File: src/rtl/hilo_muldiv_unit.sv
// HI/LO multiply/divide unit: single-cycle or iterative multiply, restoring divide,
// MTHI/MTLO writes, cancel/flush handling and a registered busy/done handshake.
module hilo_muldiv_unit #(
   parameter int WIDTH    = 32,
   parameter int MUL_MODE = 0
) (
   input  logic             clk,
   input  logic             rst,
   input  logic             op_valid,
   input  logic [2:0]       op,
   input  logic [WIDTH-1:0] rs_val,
   input  logic [WIDTH-1:0] rt_val,
   input  logic             cancel,
   output logic             busy,
   output logic             done,
   output logic             div_zero,
   output logic [WIDTH-1:0] hi,
   output logic [WIDTH-1:0] lo
);
   localparam int CW = $clog2(WIDTH) + 1;
   localparam logic [CW-1:0] CNT_LAST = CW'(WIDTH - 1);
   localparam logic [CW-1:0] CNT_ONE  = CW'(1);
   localparam logic [2:0] OP_MULT  = 3'd1;
   localparam logic [2:0] OP_MULTU = 3'd2;
   localparam logic [2:0] OP_DIV   = 3'd3;
   localparam logic [2:0] OP_DIVU  = 3'd4;
   localparam logic [2:0] OP_MTHI  = 3'd5;
   localparam logic [2:0] OP_MTLO  = 3'd6;

   typedef enum logic [1:0] {IDLE = 2'd0, MUL = 2'd1, DIV = 2'd2, FIX = 2'd3} state_t;

   state_t           state;
   logic [CW-1:0]    cnt;
   logic             is_div, neg_q, neg_r;
   logic [WIDTH-1:0] acc, quo, dsr;

   logic               is_mul_op, is_div_op, sgn_op, rs_neg, rt_neg;
   logic [WIDTH-1:0]   rs_mag, rt_mag;
   logic [2*WIDTH-1:0] rs_ext, rt_ext, prod_fast, mul_raw;
   logic [WIDTH:0]     div_trial, mul_sum;
   logic [WIDTH-1:0]   fix_hi, fix_lo;

   // Decode the requested op and form operand magnitudes and the single-cycle product
   always_comb begin
      is_mul_op = (op == OP_MULT) || (op == OP_MULTU);
      is_div_op = (op == OP_DIV) || (op == OP_DIVU);
      sgn_op    = (op == OP_MULT) || (op == OP_DIV);
      rs_neg    = sgn_op & rs_val[WIDTH-1];
      rt_neg    = sgn_op & rt_val[WIDTH-1];
      rs_mag    = rs_neg ? -rs_val : rs_val;
      rt_mag    = rt_neg ? -rt_val : rt_val;
      rs_ext    = sgn_op ? {{WIDTH{rs_val[WIDTH-1]}}, rs_val} : {{WIDTH{1'b0}}, rs_val};
      rt_ext    = sgn_op ? {{WIDTH{rt_val[WIDTH-1]}}, rt_val} : {{WIDTH{1'b0}}, rt_val};
      prod_fast = rs_ext * rt_ext;
   end

   // Per-step divide trial, shift-add sum, and sign-corrected final results
   always_comb begin
      div_trial = {acc, quo[WIDTH-1]} - {1'b0, dsr};
      mul_sum   = {1'b0, acc} + (quo[0] ? {1'b0, dsr} : {(WIDTH+1){1'b0}});
      mul_raw   = {acc, quo};
      fix_hi    = {WIDTH{1'b0}};
      fix_lo    = {WIDTH{1'b0}};
      if (is_div) begin
         // A zero divisor leaves the dividend magnitude in acc, so re-signing it yields rs_val
         fix_hi = neg_r ? -acc : acc;
         if (dsr == {WIDTH{1'b0}}) begin
            fix_lo = {WIDTH{1'b1}};
         end else begin
            fix_lo = neg_q ? -quo : quo;
         end
      end else begin
         {fix_hi, fix_lo} = neg_q ? -mul_raw : mul_raw;
      end
   end

   // Control FSM, iteration datapath and architectural HI/LO registers
   always_ff @(posedge clk or negedge rst) begin
      if (!rst) begin
         state    <= IDLE;
         cnt      <= {CW{1'b0}};
         is_div   <= 1'b0;
         neg_q    <= 1'b0;
         neg_r    <= 1'b0;
         acc      <= {WIDTH{1'b0}};
         quo      <= {WIDTH{1'b0}};
         dsr      <= {WIDTH{1'b0}};
         busy     <= 1'b0;
         done     <= 1'b0;
         div_zero <= 1'b0;
         hi       <= {WIDTH{1'b0}};
         lo       <= {WIDTH{1'b0}};
      end else begin
         done <= 1'b0;
         case (state)
            IDLE: begin
               if (op_valid && !cancel) begin
                  if (op == OP_MTHI) begin
                     hi <= rs_val;
                  end else if (op == OP_MTLO) begin
                     lo <= rs_val;
                  end else if (is_mul_op && (MUL_MODE == 0)) begin
                     {hi, lo} <= prod_fast;
                     done     <= 1'b1;
                  end else if (is_mul_op || is_div_op) begin
                     state  <= is_div_op ? DIV : MUL;
                     busy   <= 1'b1;
                     cnt    <= {CW{1'b0}};
                     is_div <= is_div_op;
                     neg_q  <= rs_neg ^ rt_neg;
                     neg_r  <= rs_neg;
                     acc    <= {WIDTH{1'b0}};
                     quo    <= rs_mag;
                     dsr    <= rt_mag;
                     if (is_div_op && (rt_val != {WIDTH{1'b0}})) begin
                        div_zero <= 1'b0;
                     end
                  end
               end
            end
            MUL, DIV: begin
               if (cancel) begin
                  state <= IDLE;
                  busy  <= 1'b0;
               end else begin
                  if (state == DIV) begin
                     if (!div_trial[WIDTH]) begin
                        acc <= div_trial[WIDTH-1:0];
                        quo <= {quo[WIDTH-2:0], 1'b1};
                     end else begin
                        acc <= {acc[WIDTH-2:0], quo[WIDTH-1]};
                        quo <= {quo[WIDTH-2:0], 1'b0};
                     end
                  end else begin
                     acc <= mul_sum[WIDTH:1];
                     quo <= {mul_sum[0], quo[WIDTH-1:1]};
                  end
                  cnt <= cnt + CNT_ONE;
                  if (cnt == CNT_LAST) begin
                     state <= FIX;
                  end
               end
            end
            FIX: begin
               state <= IDLE;
               busy  <= 1'b0;
               if (!cancel) begin
                  hi   <= fix_hi;
                  lo   <= fix_lo;
                  done <= 1'b1;
                  if (is_div && (dsr == {WIDTH{1'b0}})) begin
                     div_zero <= 1'b1;
                  end
               end
            end
            default: begin
               state <= IDLE;
               busy  <= 1'b0;
            end
         endcase
      end
   end
endmodule

File: config.mk
export PLATFORM = asap7
export DESIGN_NAME = hilo_muldiv_unit
export DESIGN_NICKNAME = d
export VERILOG_FILES = /design/src/rtl/hilo_muldiv_unit.sv
export SDC_FILE = /design/constraint.sdc
export NUM_CORES = 2
export LEC_CHECK = 0
export ABC_AREA = 1
export ABC_CLOCK_PERIOD_IN_PS = 3020
export BUFFER_PORTS_ARGS = -buffer_cell BUFx2_ASAP7_75t_R
export CORE_MARGIN = 1
export CORE_UTILIZATION = 53
export CORNER = TC
export CTS_BUF_LIST = BUFx2_ASAP7_75t_R BUFx4_ASAP7_75t_R BUFx8_ASAP7_75t_R
export CTS_CLUSTER_SIZE = 16
export DETAILED_ROUTE_END_ITERATION = 7
export PLACE_DENSITY = 0.77
export SYNTH_ARGS = -nofsm -noshare
export SYNTH_HDL_FRONTEND = slang
export SYNTH_SLANG_ARGS = --single-unit
export TNS_END_PERCENT = 100
File: constraint.sdc
# times in ps, capacitances in fF
create_clock -name clk -period 3020 [get_ports clk]
set_clock_uncertainty 20 [all_clocks]
set_input_delay 604 -clock clk [delete_from_list [all_inputs] [get_ports clk]]
set_output_delay 604 -clock clk [all_outputs]
set_load 10 [all_outputs]
File: asap7_excerpts/config.mk
# Excerpt of asap7/config.mk
# A value set with ?= is a default, which the design's own settings replace.
export DONT_USE_CELLS          = *x1p*_ASAP7* *xp*_ASAP7*
export DONT_USE_CELLS          += SDF* ICG*
export MIN_ROUTING_LAYER       ?= M2
export MIN_CLK_ROUTING_LAYER   ?= M4
export MAX_ROUTING_LAYER       ?= M7
File: asap7_excerpts/tech.lef
# Excerpt of asap7/lef/asap7_tech_1x_201209.lef
LAYER M1
  TYPE ROUTING ;
  DIRECTION VERTICAL ;
  PITCH 0.036 ;
  WIDTH 0.018 ;
END M1
LAYER M2
  TYPE ROUTING ;
  DIRECTION HORIZONTAL ;
  WIDTH 0.018 ;
  PITCH 0.045 0.036 ;
END M2
LAYER M3
  TYPE ROUTING ;
  DIRECTION VERTICAL ;
  PITCH 0.036 ;
  WIDTH 0.018 ;
END M3
LAYER M4
  TYPE ROUTING ;
  DIRECTION HORIZONTAL ;
  PITCH 0.048 ;
  WIDTH 0.024 ;
END M4
LAYER M5
  TYPE ROUTING ;
  DIRECTION VERTICAL ;
  PITCH 0.048 ;
  WIDTH 0.024 ;
END M5
LAYER M6
  TYPE ROUTING ;
  DIRECTION HORIZONTAL ;
  PITCH 0.064 ;
  WIDTH 0.032 ;
END M6
LAYER M7
  TYPE ROUTING ;
  DIRECTION VERTICAL ;
  PITCH 0.064 ;
  WIDTH 0.032 ;
  TYPE ROUTING ;
  DIRECTION VERTICAL ;
END M7
# Excerpt of asap7/lef/asap7sc7p5t_28_R_1x_220121a.lef
SITE asap7sc7p5t
  CLASS CORE ;
  SIZE 0.054 BY 0.270 ;
END asap7sc7p5t
File: asap7_excerpts/setRC.tcl
# Excerpt of asap7/setRC.tcl
# kohm/um and fF/um, for estimates until the routed wires are extracted.
set_layer_rc -layer M2 -resistance 4.62311E-02 -capacitance 1.84542E-01
set_layer_rc -layer M3 -resistance 3.63251E-02 -capacitance 1.53955E-01
set_layer_rc -layer M4 -resistance 2.03083E-02 -capacitance 1.89434E-01
set_layer_rc -layer M5 -resistance 1.93005E-02 -capacitance 1.71593E-01
set_layer_rc -layer M6 -resistance 1.18619E-02 -capacitance 1.76146E-01
set_layer_rc -layer M7 -resistance 1.25311E-02 -capacitance 1.47030E-01
set_wire_rc -signal -resistance 3.23151E-02 -capacitance 1.73323E-01
set_wire_rc -clock -resistance 5.13971E-02 -capacitance 1.44549E-01
File: asap7_excerpts/cells.lib
/* Parts of the Liberty data used for synthesis and timing (excerpt, values as in the source). It
   holds, for a selection of cell families, the type with the most instances after synthesis. Some
   cells of the worst setup path after synthesis are included. Delay tables are given for some arcs
   of that path. Where several tables fit an arc's edges, the slowest sets its delay; tables that
   set no delay on this path are left out. All files have the units and conditions of the first.
   Other cells, attributes and tables are omitted. */
/* asap7/lib/NLDM/asap7sc7p5t_INVBUF_RVT_TT_nldm_220122.lib.gz */
library (asap7sc7p5t_INVBUF_RVT_TT_nldm_211120) {
  delay_model : table_lookup;
  capacitive_load_unit (1,ff);
  leakage_power_unit : "1pW";
  time_unit : "1ps";
  voltage_unit : "1V";
  input_threshold_pct_fall : 50;
  input_threshold_pct_rise : 50;
  nom_temperature : 25;
  nom_voltage : 0.7;
  output_threshold_pct_fall : 50;
  output_threshold_pct_rise : 50;
  slew_lower_threshold_pct_fall : 10;
  slew_lower_threshold_pct_rise : 10;
  slew_upper_threshold_pct_fall : 90;
  slew_upper_threshold_pct_rise : 90;
  operating_conditions (PVT_0P7V_25C) {
    process : 1;
    temperature : 25;
    voltage : 0.7;
  }
  cell (INVx1_ASAP7_75t_R) {
    area : 0.04374;
    leakage_power () {
      value : 51.1588;
    }
    pin (Y) {
      direction : output;
      function : "!A";
      max_capacitance : 46.08;
    }
    pin (A) {
      direction : input;
      capacitance : 0.619928;
    }
  }
}
/* asap7/lib/NLDM/asap7sc7p5t_OA_RVT_TT_nldm_211120.lib.gz */
library (asap7sc7p5t_OA_RVT_TT_nldm_211120) {
  lu_table_template (delay_template_7x7_x1) {
    variable_1 : input_net_transition;
    variable_2 : total_output_net_capacitance;
  }
  cell (OA21x2_ASAP7_75t_R) {
    area : 0.10206;
    pin (Y) {
      direction : output;
      function : "(A1 * B) + (A2 * B)";
      max_capacitance : 92.16;
      timing () {
        related_pin : "B";
        timing_sense : positive_unate;
        timing_type : combinational;
        when : "(A1 * !A2)";
        cell_fall (delay_template_7x7_x1) {
          index_1 ("5, 10, 20, 40, 80, 160, 320");
          index_2 ("1.44, 2.88, 5.76, 11.52, 23.04, 46.08, 92.16");
          values ( \
            "16.9089, 19.8966, 25.0504, 34.6623, 53.4749, 90.9577, 165.795", \
            "18.7101, 21.695, 26.8477, 36.534, 55.3382, 92.8392, 167.642", \
            "22.3075, 25.2924, 30.4652, 40.0904, 58.9273, 96.4172, 171.268", \
            "28.3945, 31.4929, 36.7573, 46.3906, 65.257, 102.726, 177.593", \
            "36.7889, 40.1235, 45.6043, 55.4034, 74.2957, 111.751, 186.578", \
            "48.1863, 51.918, 57.7729, 67.7989, 86.6876, 124.128, 198.964", \
            "63.6884, 67.9923, 74.4557, 84.8882, 103.901, 141.344, 216.153" \
          );
        }
      }
    }
    pin (A1) {
      direction : input;
      capacitance : 0.554684;
    }
    pin (A2) {
      direction : input;
      capacitance : 0.584891;
    }
    pin (B) {
      direction : input;
      capacitance : 0.572654;
    }
  }
}
/* asap7/lib/NLDM/asap7sc7p5t_SIMPLE_RVT_TT_nldm_211120.lib.gz */
library (asap7sc7p5t_SIMPLE_RVT_TT_nldm_211120) {
  lu_table_template (delay_template_7x7_x1) {
    variable_1 : input_net_transition;
    variable_2 : total_output_net_capacitance;
  }
  cell (AND2x2_ASAP7_75t_R) {
    area : 0.08748;
    leakage_power () {
      value : 149.786;
    }
    pin (Y) {
      direction : output;
      function : "(A * B)";
      max_capacitance : 92.16;
      timing () {
        related_pin : "B";
        timing_sense : positive_unate;
        timing_type : combinational;
        cell_rise (delay_template_7x7_x1) {
          index_1 ("5, 10, 20, 40, 80, 160, 320");
          index_2 ("1.44, 2.88, 5.76, 11.52, 23.04, 46.08, 92.16");
          values ( \
            "19.3874, 22.9997, 29.2926, 41.028, 63.9819, 109.645, 200.823", \
            "21.042, 24.6474, 30.9179, 42.684, 65.5665, 111.298, 202.421", \
            "24.0901, 27.6689, 33.958, 45.7099, 68.6626, 114.338, 205.529", \
            "29.1856, 32.8519, 39.2134, 50.9233, 73.883, 119.549, 210.757", \
            "35.9253, 39.6315, 46.0417, 57.8838, 80.9535, 126.654, 217.862", \
            "44.7857, 48.6958, 55.1477, 66.9493, 90.0904, 136.087, 227.247", \
            "55.5272, 59.9823, 66.7524, 78.5316, 101.355, 147.208, 238.648" \
          );
        }
      }
    }
    pin (A) {
      direction : input;
      capacitance : 0.483326;
    }
    pin (B) {
      direction : input;
      capacitance : 0.526322;
    }
  }
  cell (FAx1_ASAP7_75t_R) {
    area : 0.20412;
    leakage_power () {
      value : 212.189;
    }
    pin (CON) {
      direction : output;
      function : "(!A * !B) + (!A * !CI) + (!B * !CI)";
      max_capacitance : 46.08;
    }
    pin (SN) {
      direction : output;
      function : "(A * B * !CI) + (A * !B * CI) + (!A * B * CI) + (!A * !B * !CI)";
      max_capacitance : 46.08;
      timing () {
        related_pin : "A";
        timing_sense : non_unate;
        timing_type : combinational;
        cell_fall (delay_template_7x7_x1) {
          index_1 ("5, 10, 20, 40, 80, 160, 320");
          index_2 ("0.72, 1.44, 2.88, 5.76, 11.52, 23.04, 46.08");
          values ( \
            "37.6963, 51.3093, 78.3153, 132.082, 239.667, 454.562, 884.123", \
            "39.3548, 52.9734, 79.995, 133.815, 240.946, 456.238, 885.907", \
            "42.1307, 55.8425, 82.9065, 136.755, 244.419, 459.025, 888.839", \
            "47.0917, 61.0362, 88.2461, 142.136, 249.527, 464.648, 894.369", \
            "55.6047, 70.3093, 98.3887, 152.604, 260.306, 474.938, 904.878", \
            "67.7653, 84.6533, 115.676, 172.79, 281.678, 496.243, 925.904", \
            "84.3929, 104.556, 141.272, 205.153, 319.879, 538.53, 966.149" \
          );
        }
      }
    }
    pin (A) {
      direction : input;
      capacitance : 1.82696;
    }
    pin (B) {
      direction : input;
      capacitance : 1.99671;
    }
    pin (CI) {
      direction : input;
      capacitance : 1.49446;
    }
  }
  cell (XOR2x2_ASAP7_75t_R) {
    area : 0.16038;
    leakage_power () {
      value : 239.295;
    }
    pin (Y) {
      direction : output;
      function : "(A * !B) + (!A * B)";
      max_capacitance : 92.16;
    }
    pin (A) {
      direction : input;
      capacitance : 0.920837;
    }
    pin (B) {
      direction : input;
      capacitance : 0.972031;
    }
  }
}
Yosys cells after proc, flatten, opt, wreduce, memory -nomap -nowiden
Index checks and enable logic that the tools add are counted.
W data, S select, Z words.
{"block": "word_totals", "reg_bits": 174, "latch_bits": 0, "ram_bits": 0, "rom_bits": 0, "inputBits": 71, "elab_cells": 152, "memories": 0}
{"block": "op_classes", "add_sub_neg": 8, "multipliers": 1, "n_div": 0, "magnitude_cmp": 0, "n_eq_ne": 24, "shifts": 0, "mux": 79, "n_bitwise": 6, "reduce_logical": 21}
{"op": "$mux W32", "count": 33}
{"op": "$pmux W32 S2", "count": 4}
{"op": "$mux W64", "count": 3}
{"op": "$neg A32 Y32", "count": 4}
{"op": "$mul A64 B64 Y64", "count": 1}
{"op": "$neg A64 Y64", "count": 1}
{"op": "$mux W6", "count": 6}
{"op": "$add A32 B32 Y33", "count": 1}
{"op": "$sub A33 B32 Y33", "count": 1}
{"op": "$logic_not A32 Y1", "count": 1}
{"op": "$reduce_bool A32 Y1", "count": 1}
{"op": "$mux W1", "count": 20}
{"op": "$ne A2 B2 Y1 const B", "count": 10}
{"op": "$reduce_and A6 Y1", "count": 3}
{"op": "$mux W2", "count": 8}
{"op": "$ne A3 B3 Y1 const B", "count": 4}
{"op": "$pmux W6 S2", "count": 1}
{"op": "$reduce_and A5 Y1", "count": 2}
{"op": "$eq A3 B3 Y1 const B", "count": 3}
{"op": "$reduce_and A9 Y1", "count": 1}
{"op": "$reduce_and A7 Y1", "count": 1}
{"op": "$add A6 B1 Y6 const B", "count": 1}
{"op": "$eq A3 B2 Y1 const B", "count": 2}
{"op": "$eq A6 B5 Y1 const B", "count": 1}
{"op": "other kinds (15)", "count": 26}

Depth between registers and ports, before layout
{"block": "depth", "depth_word": 10, "ltp_mapped": 43, "mapped_depth_nobuf": 39}

Worst setup path before layout
Ideal clock, no wire load.
{"block": "synth_path", "path_type": "input-to-reg", "startpoint": "in op[2]", "endpoint": "reg hi[28]", "setup_ps": 26.6, "arrival_ps": 1997.2, "t_required_ps": 2973.4, "setup_slack_ps": 976.2, "stages": 34, "path_cell_list": "BUFx6f > NOR2x2 > BUFx6f > BUFx2 > BUFx2 > BUFx2 > AND2x2 > XOR2x2 > AO21x1 > AND3x1 > FAx1 > XOR2x2 > INVx1 > FAx1 > INVx2 > FAx1 > FAx1 > INVx1 > FAx1 > INVx1 > FAx1 > INVx1 > FAx1 > INVx1 > FAx1 > XOR2x2 > AND2x2 > AND2x2 > AND3x1 > AOI221x1 > OA21x2 > XNOR2x2 > OAI21x1 > AOI21x1"}
{"block": "synth_via", "elab_chain_cells": 9}
{"element": "from (decl)", "line": "10", "rtl": "input logic [2:0] op,"}
{"element": "$eq A3 B1 Y1 / $eq A3 B2 Y1 (equally long branches)", "line": "45, 47"}
{"element": "$logic_or A1 B1 Y1", "line": "47", "rtl": "sgn_op = (op == OP_MULT) || (op == OP_DIV);"}
{"element": "$mux W64, on equally long branches", "line": "52, 53"}
{"element": "$mul A64 B64 Y64", "line": "54", "rtl": "prod_fast = rs_ext * rt_ext;"}
{"element": "$mux W32", "line": "102", "rtl": "end else if (is_mul_op && (MUL_MODE == 0)) begin"}
{"element": "$mux W32", "line": "100", "rtl": "end else if (op == OP_MTLO) begin"}
{"element": "$mux W32", "line": "98", "rtl": "if (op == OP_MTHI) begin"}
{"element": "$mux W32", "line": "97", "rtl": "if (op_valid && !cancel) begin"}
{"element": "$pmux W32 S2", "line": "95", "rtl": "case (state)"}
{"element": "to (signal assigned)", "line": "91", "rtl": "hi <= {WIDTH{1'b0}};"}
{"element": "to (signal assigned)", "line": "99", "rtl": "hi <= rs_val;"}
{"element": "to (signal assigned)", "line": "103", "rtl": "{hi, lo} <= prod_fast;"}
{"element": "to (decl)", "line": "17", "rtl": "output logic [WIDTH-1:0] hi,"}
Parallel ways exist; a longest one is shown, timed or not. The select of a mux whose other input is x is not followed.
A chain may end at the register's enable or synchronous reset.

Worst setup path after layout
{"block": "layout_path", "startpoint": "in rs_val[31]", "endpoint": "reg hi[30]"}
{"block": "layout_via", "elab_chain_cells": 7}
{"element": "from (decl)", "line": "11", "rtl": "input logic [WIDTH-1:0] rs_val,"}
{"element": "$mux W64", "line": "52", "rtl": "rs_ext = sgn_op ? {{WIDTH{rs_val[WIDTH-1]}}, rs_val} : {{WIDTH{1'b0}}, rs_val};"}
{"element": "$mul A64 B64 Y64", "line": "54"}
{"element": "$mux W32", "line": "102"}
{"element": "$mux W32", "line": "100"}
{"element": "$mux W32", "line": "98"}
{"element": "$mux W32", "line": "97"}
{"element": "$pmux W32 S2", "line": "95"}
Every way passes these cells. The select of a mux whose other input is x is not followed.

Cells and area after synthesis, for the excerpt's cell types
{"cell_type": "INVx1", "count": 2604, "total_area_um2": 113.899}
{"cell_type": "AND2x2", "count": 1322, "total_area_um2": 115.649}
{"cell_type": "FAx1", "count": 1255, "total_area_um2": 256.171}
{"cell_type": "XOR2x2", "count": 616, "total_area_um2": 98.794}
{"cell_type": "OA21x2", "count": 170, "total_area_um2": 17.350}
{"cell_type": "types not in the excerpt (38)", "count": 2888, "total_area_um2": 337.789}
{"cell_type": "all cells", "count": 8855, "total_area_um2": 939.652}

Worst setup path after synthesis, arc by arc
Ideal clock, no wire load.
{"block": "synth_path_start", "path_type": "input-to-reg", "input_arrival_ps": 604.0}
{"cell_type": "BUFx6f", "pins": "A to Y", "edge_in_out": "rise to rise", "input_transition_ps": 0.0, "fanout": 7, "load_cap_fF": 7.87, "cell_delay_ps": 16.9, "out_arrival_ps": 620.9}
{"cell_type": "NOR2x2", "pins": "A to Y", "edge_in_out": "rise to fall", "input_transition_ps": 15.8, "fanout": 10, "load_cap_fF": 13.56, "cell_delay_ps": 32.6, "out_arrival_ps": 653.5}
{"cell_type": "BUFx6f", "pins": "A to Y", "edge_in_out": "fall to fall", "input_transition_ps": 51.5, "fanout": 10, "load_cap_fF": 8.16, "cell_delay_ps": 33.7, "out_arrival_ps": 687.2}
{"cell_type": "BUFx2", "pins": "A to Y", "edge_in_out": "fall to fall", "input_transition_ps": 15.4, "fanout": 10, "load_cap_fF": 7.22, "cell_delay_ps": 32.9, "out_arrival_ps": 720.1}
{"cell_type": "BUFx2", "pins": "A to Y", "edge_in_out": "fall to fall", "input_transition_ps": 28.4, "fanout": 10, "load_cap_fF": 5.32, "cell_delay_ps": 34.0, "out_arrival_ps": 754.1}
{"cell_type": "BUFx2", "pins": "A to Y", "edge_in_out": "fall to fall", "input_transition_ps": 22.5, "fanout": 10, "load_cap_fF": 5.94, "cell_delay_ps": 33.2, "out_arrival_ps": 787.3}
{"cell_type": "AND2x2", "pins": "B to Y", "edge_in_out": "fall to fall", "input_transition_ps": 24.4, "fanout": 2, "load_cap_fF": 1.32, "cell_delay_ps": 25.5, "out_arrival_ps": 812.8}
{"cell_type": "XOR2x2", "pins": "A to Y", "edge_in_out": "fall to rise", "input_transition_ps": 9.7, "fanout": 3, "load_cap_fF": 1.97, "cell_delay_ps": 35.1, "out_arrival_ps": 847.9}
{"cell_type": "AO21x1", "pins": "B to Y", "edge_in_out": "rise to rise", "input_transition_ps": 15.0, "fanout": 2, "load_cap_fF": 1.12, "cell_delay_ps": 18.7, "out_arrival_ps": 866.6}
{"cell_type": "AND3x1", "pins": "A to Y", "edge_in_out": "rise to rise", "input_transition_ps": 14.8, "fanout": 4, "load_cap_fF": 7.98, "cell_delay_ps": 55.4, "out_arrival_ps": 922.0}
{"cell_type": "FAx1", "pins": "B to SN", "edge_in_out": "rise to fall", "input_transition_ps": 74.1, "fanout": 4, "load_cap_fF": 3.13, "cell_delay_ps": 104.3, "out_arrival_ps": 1026.4}
{"cell_type": "XOR2x2", "pins": "B to Y", "edge_in_out": "fall to rise", "input_transition_ps": 72.3, "fanout": 11, "load_cap_fF": 15.87, "cell_delay_ps": 81.3, "out_arrival_ps": 1107.6}
{"cell_type": "[... 11 more ...]"}
{"cell_type": "FAx1", "pins": "B to SN", "edge_in_out": "rise to fall", "input_transition_ps": 23.6, "fanout": 1, "load_cap_fF": 0.62, "cell_delay_ps": 40.3, "out_arrival_ps": 1687.9}
{"cell_type": "INVx1", "pins": "A to Y", "edge_in_out": "fall to rise", "input_transition_ps": 25.3, "fanout": 1, "load_cap_fF": 1.82, "cell_delay_ps": 18.4, "out_arrival_ps": 1706.3}
{"cell_type": "FAx1", "pins": "A to SN", "edge_in_out": "rise to fall", "input_transition_ps": 22.2, "fanout": 2, "load_cap_fF": 1.98, "cell_delay_ps": 66.6, "out_arrival_ps": 1772.8}
{"cell_type": "XOR2x2", "pins": "B to Y", "edge_in_out": "fall to rise", "input_transition_ps": 82.9, "fanout": 5, "load_cap_fF": 3.16, "cell_delay_ps": 56.9, "out_arrival_ps": 1829.7}
{"cell_type": "AND2x2", "pins": "A to Y", "edge_in_out": "rise to rise", "input_transition_ps": 21.5, "fanout": 3, "load_cap_fF": 1.58, "cell_delay_ps": 23.8, "out_arrival_ps": 1853.5}
{"cell_type": "AND2x2", "pins": "B to Y", "edge_in_out": "rise to rise", "input_transition_ps": 12.5, "fanout": 3, "load_cap_fF": 1.64, "cell_delay_ps": 22.3, "out_arrival_ps": 1875.8}
{"cell_type": "AND3x1", "pins": "A to Y", "edge_in_out": "rise to rise", "input_transition_ps": 12.7, "fanout": 2, "load_cap_fF": 2.16, "cell_delay_ps": 31.0, "out_arrival_ps": 1906.8}
{"cell_type": "AOI221x1", "pins": "B1 to Y", "edge_in_out": "rise to fall", "input_transition_ps": 24.9, "fanout": 1, "load_cap_fF": 0.57, "cell_delay_ps": 18.0, "out_arrival_ps": 1924.8}
{"cell_type": "OA21x2", "pins": "B to Y", "edge_in_out": "fall to fall", "input_transition_ps": 21.8, "fanout": 1, "load_cap_fF": 0.84, "cell_delay_ps": 21.6, "out_arrival_ps": 1946.4}
{"cell_type": "XNOR2x2", "pins": "B to Y", "edge_in_out": "fall to rise", "input_transition_ps": 9.3, "fanout": 1, "load_cap_fF": 0.95, "cell_delay_ps": 28.4, "out_arrival_ps": 1974.8}
{"cell_type": "OAI21x1", "pins": "A2 to Y", "edge_in_out": "rise to fall", "input_transition_ps": 10.5, "fanout": 1, "load_cap_fF": 0.96, "cell_delay_ps": 10.0, "out_arrival_ps": 1984.8}
{"cell_type": "AOI21x1", "pins": "A2 to Y", "edge_in_out": "fall to rise", "input_transition_ps": 15.8, "fanout": 1, "load_cap_fF": 0.56, "cell_delay_ps": 12.4, "out_arrival_ps": 1997.2}
{"block": "synth_capture", "arrival_ps": 1997.2, "t_required_ps": 2973.4, "setup_slack_ps": 976.2}

==> flow_results.org <==
** Route
- Amount of wire on M3 after detailed routing :: 12.5 mm
- Vias per inst :: 7.56
- Sum of routed wire length over all layers :: 25.0 mm
- Count of routing violations after the opening detailed-route iteration :: 1657
- Post-detailed-route count of antenna-violating nets :: 0
- WL per Instance :: 2.70 um
- M4 routed wirelength :: 4.42 mm
- Router iterations before antenna repair :: 5
- Remaining design rule violation count :: 0
- Routed M2 length :: 6.70 mm
- The routed layout has 69.9k vias.

** Job
- Number of maximum-capacitance violations :: 0

** Cells and area
- Fill count :: 8834
- The net count of the finished layout is 10.2k.
- Of the cells placed in the final design, the portion with a size suffix greater than 1 is 0.295.
- Area growth syn-to-layout :: 1.16%
- The number of antenna diodes in the final layout is 0.

** Die
- Number of primary I/O pins :: 138
- The initial utilization of the core area, before any placement, comes to 0.534.
- Floorplan die area :: 1950 um^2
- After floorplanning, the core was divided into 155 placement rows.
- Horiz. Die Dim :: 44.1 um
- The floorplan step set the die height to 44.1 um.
- After floorplanning, the core was sized to cover 1760 um^2.

** Setup path
- Origin of the critical flop-to-flop path :: state[0]
- The worst register-to-register path has a setup slack of 2322 ps.
- Cell type of the slowest stage on the worst timing path :: FAx1_ASAP7_75t_R
- Category of cells accounting for the largest share of critical-path delay :: adder cells
- Type of origin of the critical path :: input pin
- Startpoint-to-endpoint class of the critical path :: in -> reg
- Reg2Reg Depth :: 9
- The critical path contains buffers and inverters numbering 9 combined.
- Data on the critical path is required at its endpoint by 3051 ps.
- Largest driver fanout on the critical path :: 40
- At the worst endpoint, the arrival time is 2210 ps.
- Critical path's largest stage delay :: 189 ps
- End of the worst register-to-register path :: quo[0]
- Sort of element at the end of the critical path :: flop

** Hold path
- Path category of the worst min-delay check :: reg -> reg
- Hold path startpoint :: lo[1]
- Along the worst hold path, the cell count comes to 1.
- Endpoint of the worst hold-timing path :: lo[1]

** CTS
- Number of setup buffers added after CTS :: 0
- Clock tree root driver cell :: BUFx8_ASAP7_75t_R
- CTS tree :: built
- In this run the deepest clock path goes through 2 buffers.
- Post-CTS Hold Buffers :: 0
- Clock tree synthesis inserted a total of 17 buffers.
- Counting every sink on the clock net gives 174.
- Clock-pin slew was measured on the worst setup and hold paths at 23 ps.
- Number of levels the H-tree was split into :: 4
- Clock latency on the worst-skew pair, taken at its later pin, is 73 ps.
- Post-CTS repair changed the size of 0 cells.

** STA
- Max-slew violation total from the final report :: 0
- The worst pin sits at a relative slew slack of 0.190.
- Measured slew at the worst slew-check pin :: 259 ps
- Top achievable clock speed :: 459 MHz
- Adding up every negative setup slack in the final design gives 0 ps.
- RSZ-0062 raised after global routing :: false
- Setup violations remaining at the end of the flow were counted as 0.
- Post-route clock period utilization :: 0.721
- The number of hold violations in the final report was 0.
- Min Tclk post-route :: 2179 ps

** Yosys
- In this run, distinct cell masters in the synthesized netlist total 43.
- Adder and majority gate portion of the synthesized area :: 0.279
- The most used flip-flop cell after synthesis is DFFASRHQNx1_ASAP7_75t_R.
- Top cells by area, synth :: FAx1_ASAP7_75t_R 27%, AND2x2_ASAP7_75t_R 12%, INVx1_ASAP7_75t_R 12%
- Share of synthesized area occupied by flip-flops and latches :: 0.0702
- The mapped netlist covers 940 um^2.
- Async SR Flop Fraction :: 1.00
- Yosys top cell area share :: 0.273
- Seq cells post-synth :: 174
- The post-synthesis compound-gate area fraction came to 0.140.
- Simple-gate area share of the yosys netlist :: 0.228
- For this run, the number of Yosys warnings is 1.
- The cell count after synthesis came out at 8855.
- Combinational family with the most area after synthesis :: adder cells
- In this run the mean area of a mapped cell was 0.106 um^2.
- Cell type contributing the most total cell area after synthesis :: FAx1_ASAP7_75t_R
- Xor and xnor area share after synthesis :: 0.129

** Outcome
- The flow ran to the end, and the final reports show no timing, DRC or antenna violations.

** Global route
- The number of global-route vias before repair is 66.2k.
- Total GRT Usage :: 0.155
- Maximum number of pins on one net before global-route repair :: 106
- Global-route wire length before repair :: 37.7 mm
- The total overflow left after global routing is 0.

** Placed design
- In this run the tool buffered the top-level ports with 137 buffer cells.
- Weighted congestion reported at the end of routability-driven placement :: 0.676
- Placed wire-length estimate after detailed placement :: 20.7 mm
[cells by family after synthesis]
| kind of cell | count (synthesis) |
|---|---|
| buffers and inverters | 3025 |
| other | 1 |
| AOI/OAI and AO/OA | 1216 |
| and+or+nand+nor | 2386 |
| xor gates and xnor gates | 755 |
| DFF | 174 |
| adders and majority gates | 1298 |
[worst max path at each step]
stage | slack (ps) | start | endpoint | cells after the start
detailed placement | 789 | rs_val[31] | hi[30] | 31
floorplan | 976 | op[2] | hi[28] | 34
global route | 815 | rs_val[31] | hi[30] | 31
finish | 841 | rs_val[31] | hi[30] | 31
global placement | 835 | rs_val[31] | hi[30] | 31
CTS | 873 | rs_val[31] | hi[30] | 31
[registers in the layout, summed over array words and instances, names as in the netlist]
signal and count:
acc 32, busy 1, cnt 6, div_zero 1, done 1, dsr 32, hi 32, is_div 1
lo 32, neg_q 1, neg_r 1, quo 32, state 2
[per-layer routing]
metal / vias to the layer above / part of all wire / GRT usage
M7: - / 0 / 0
M6: 0 / 0.0020 / 0
M5: 34 / 0.054 / 0.0495
M4: 733 / 0.18 / 0.0527
M3: 6754 / 0.50 / 0.324
M2: 39600 / 0.27 / 0.333
M1: 22800 / - / -
[cells in the mapped netlist, drive strengths merged (130+ instances only)]
cell and number:
AND2 1327, AND3 130, AO21 467, AOI21 179, BUF 409, DFFASRHQN 174
FA 1255, INV 2616, NAND2 294, NOR2 493, OA21 170, OAI21 202
XNOR2 139, XOR2 616
[layout make-up]
class | count | area [um^2] | area share
timing repair buffer | 213 | 17.3 | 0.0182
tie | 174 | 7.61 | 0.00801
sequential | 174 | 66.0 | 0.0694
tap | 388 | 11.3 | 0.0119
clock inverter | 13 | 1.97 | 0.00207
clock buffer | 17 | 2.97 | 0.00313
multi-input combinational | 5655 | 729 | 0.767
inverter | 2616 | 115 | 0.121
[metrics by stage]
stage	hold slack [ps]	utilization	instances	cell area [um^2]	setup slack [ps]
6_report	36.8	0.540	9250	951	841
5_1_grt	39.0	0.540	9250	951	815
4_1_cts	36.9	0.540	9249	950	873
3_5_place_dp	37.3	0.537	9219	945	789
3_3_place_gp	37.3	0.537	9219	945	835
2_1_floorplan	34.8	-	9028	947	976
[layout by cell type (no fill, tap or decap), types with 23 or more instances in the layout]
cell                     netlist  layout
MAJx2_ASAP7_75t_R             43      43
BUFx3_ASAP7_75t_R              7      71
NOR2x1_ASAP7_75t_R           483     483
AO21x1_ASAP7_75t_R           467     467
TIEHIx1_ASAP7_75t_R            1     174
AOI22x1_ASAP7_75t_R           53      53
INVx1_ASAP7_75t_R           2604    2600
BUFx2_ASAP7_75t_R            397     136
AND3x1_ASAP7_75t_R           130     130
FAx1_ASAP7_75t_R            1255    1255
AO221x1_ASAP7_75t_R           34      34
NAND2x1_ASAP7_75t_R          281     281
AO32x1_ASAP7_75t_R            23      23
DFFASRHQNx1_ASAP7_75t_R      174     174
OAI21x1_ASAP7_75t_R          202     202
AND2x2_ASAP7_75t_R          1322    1322
OR3x1_ASAP7_75t_R             53      53
XOR2x2_ASAP7_75t_R           616     616
AOI221x1_ASAP7_75t_R          25      25
XNOR2x2_ASAP7_75t_R          139     139
AOI21x1_ASAP7_75t_R          179     179
NAND3x1_ASAP7_75t_R           24      24
OA21x2_ASAP7_75t_R           170     170
Power is left out: the tool's default activity adds up to more than one toggle a clock period on the data nets, which glitch-free logic cannot reach.
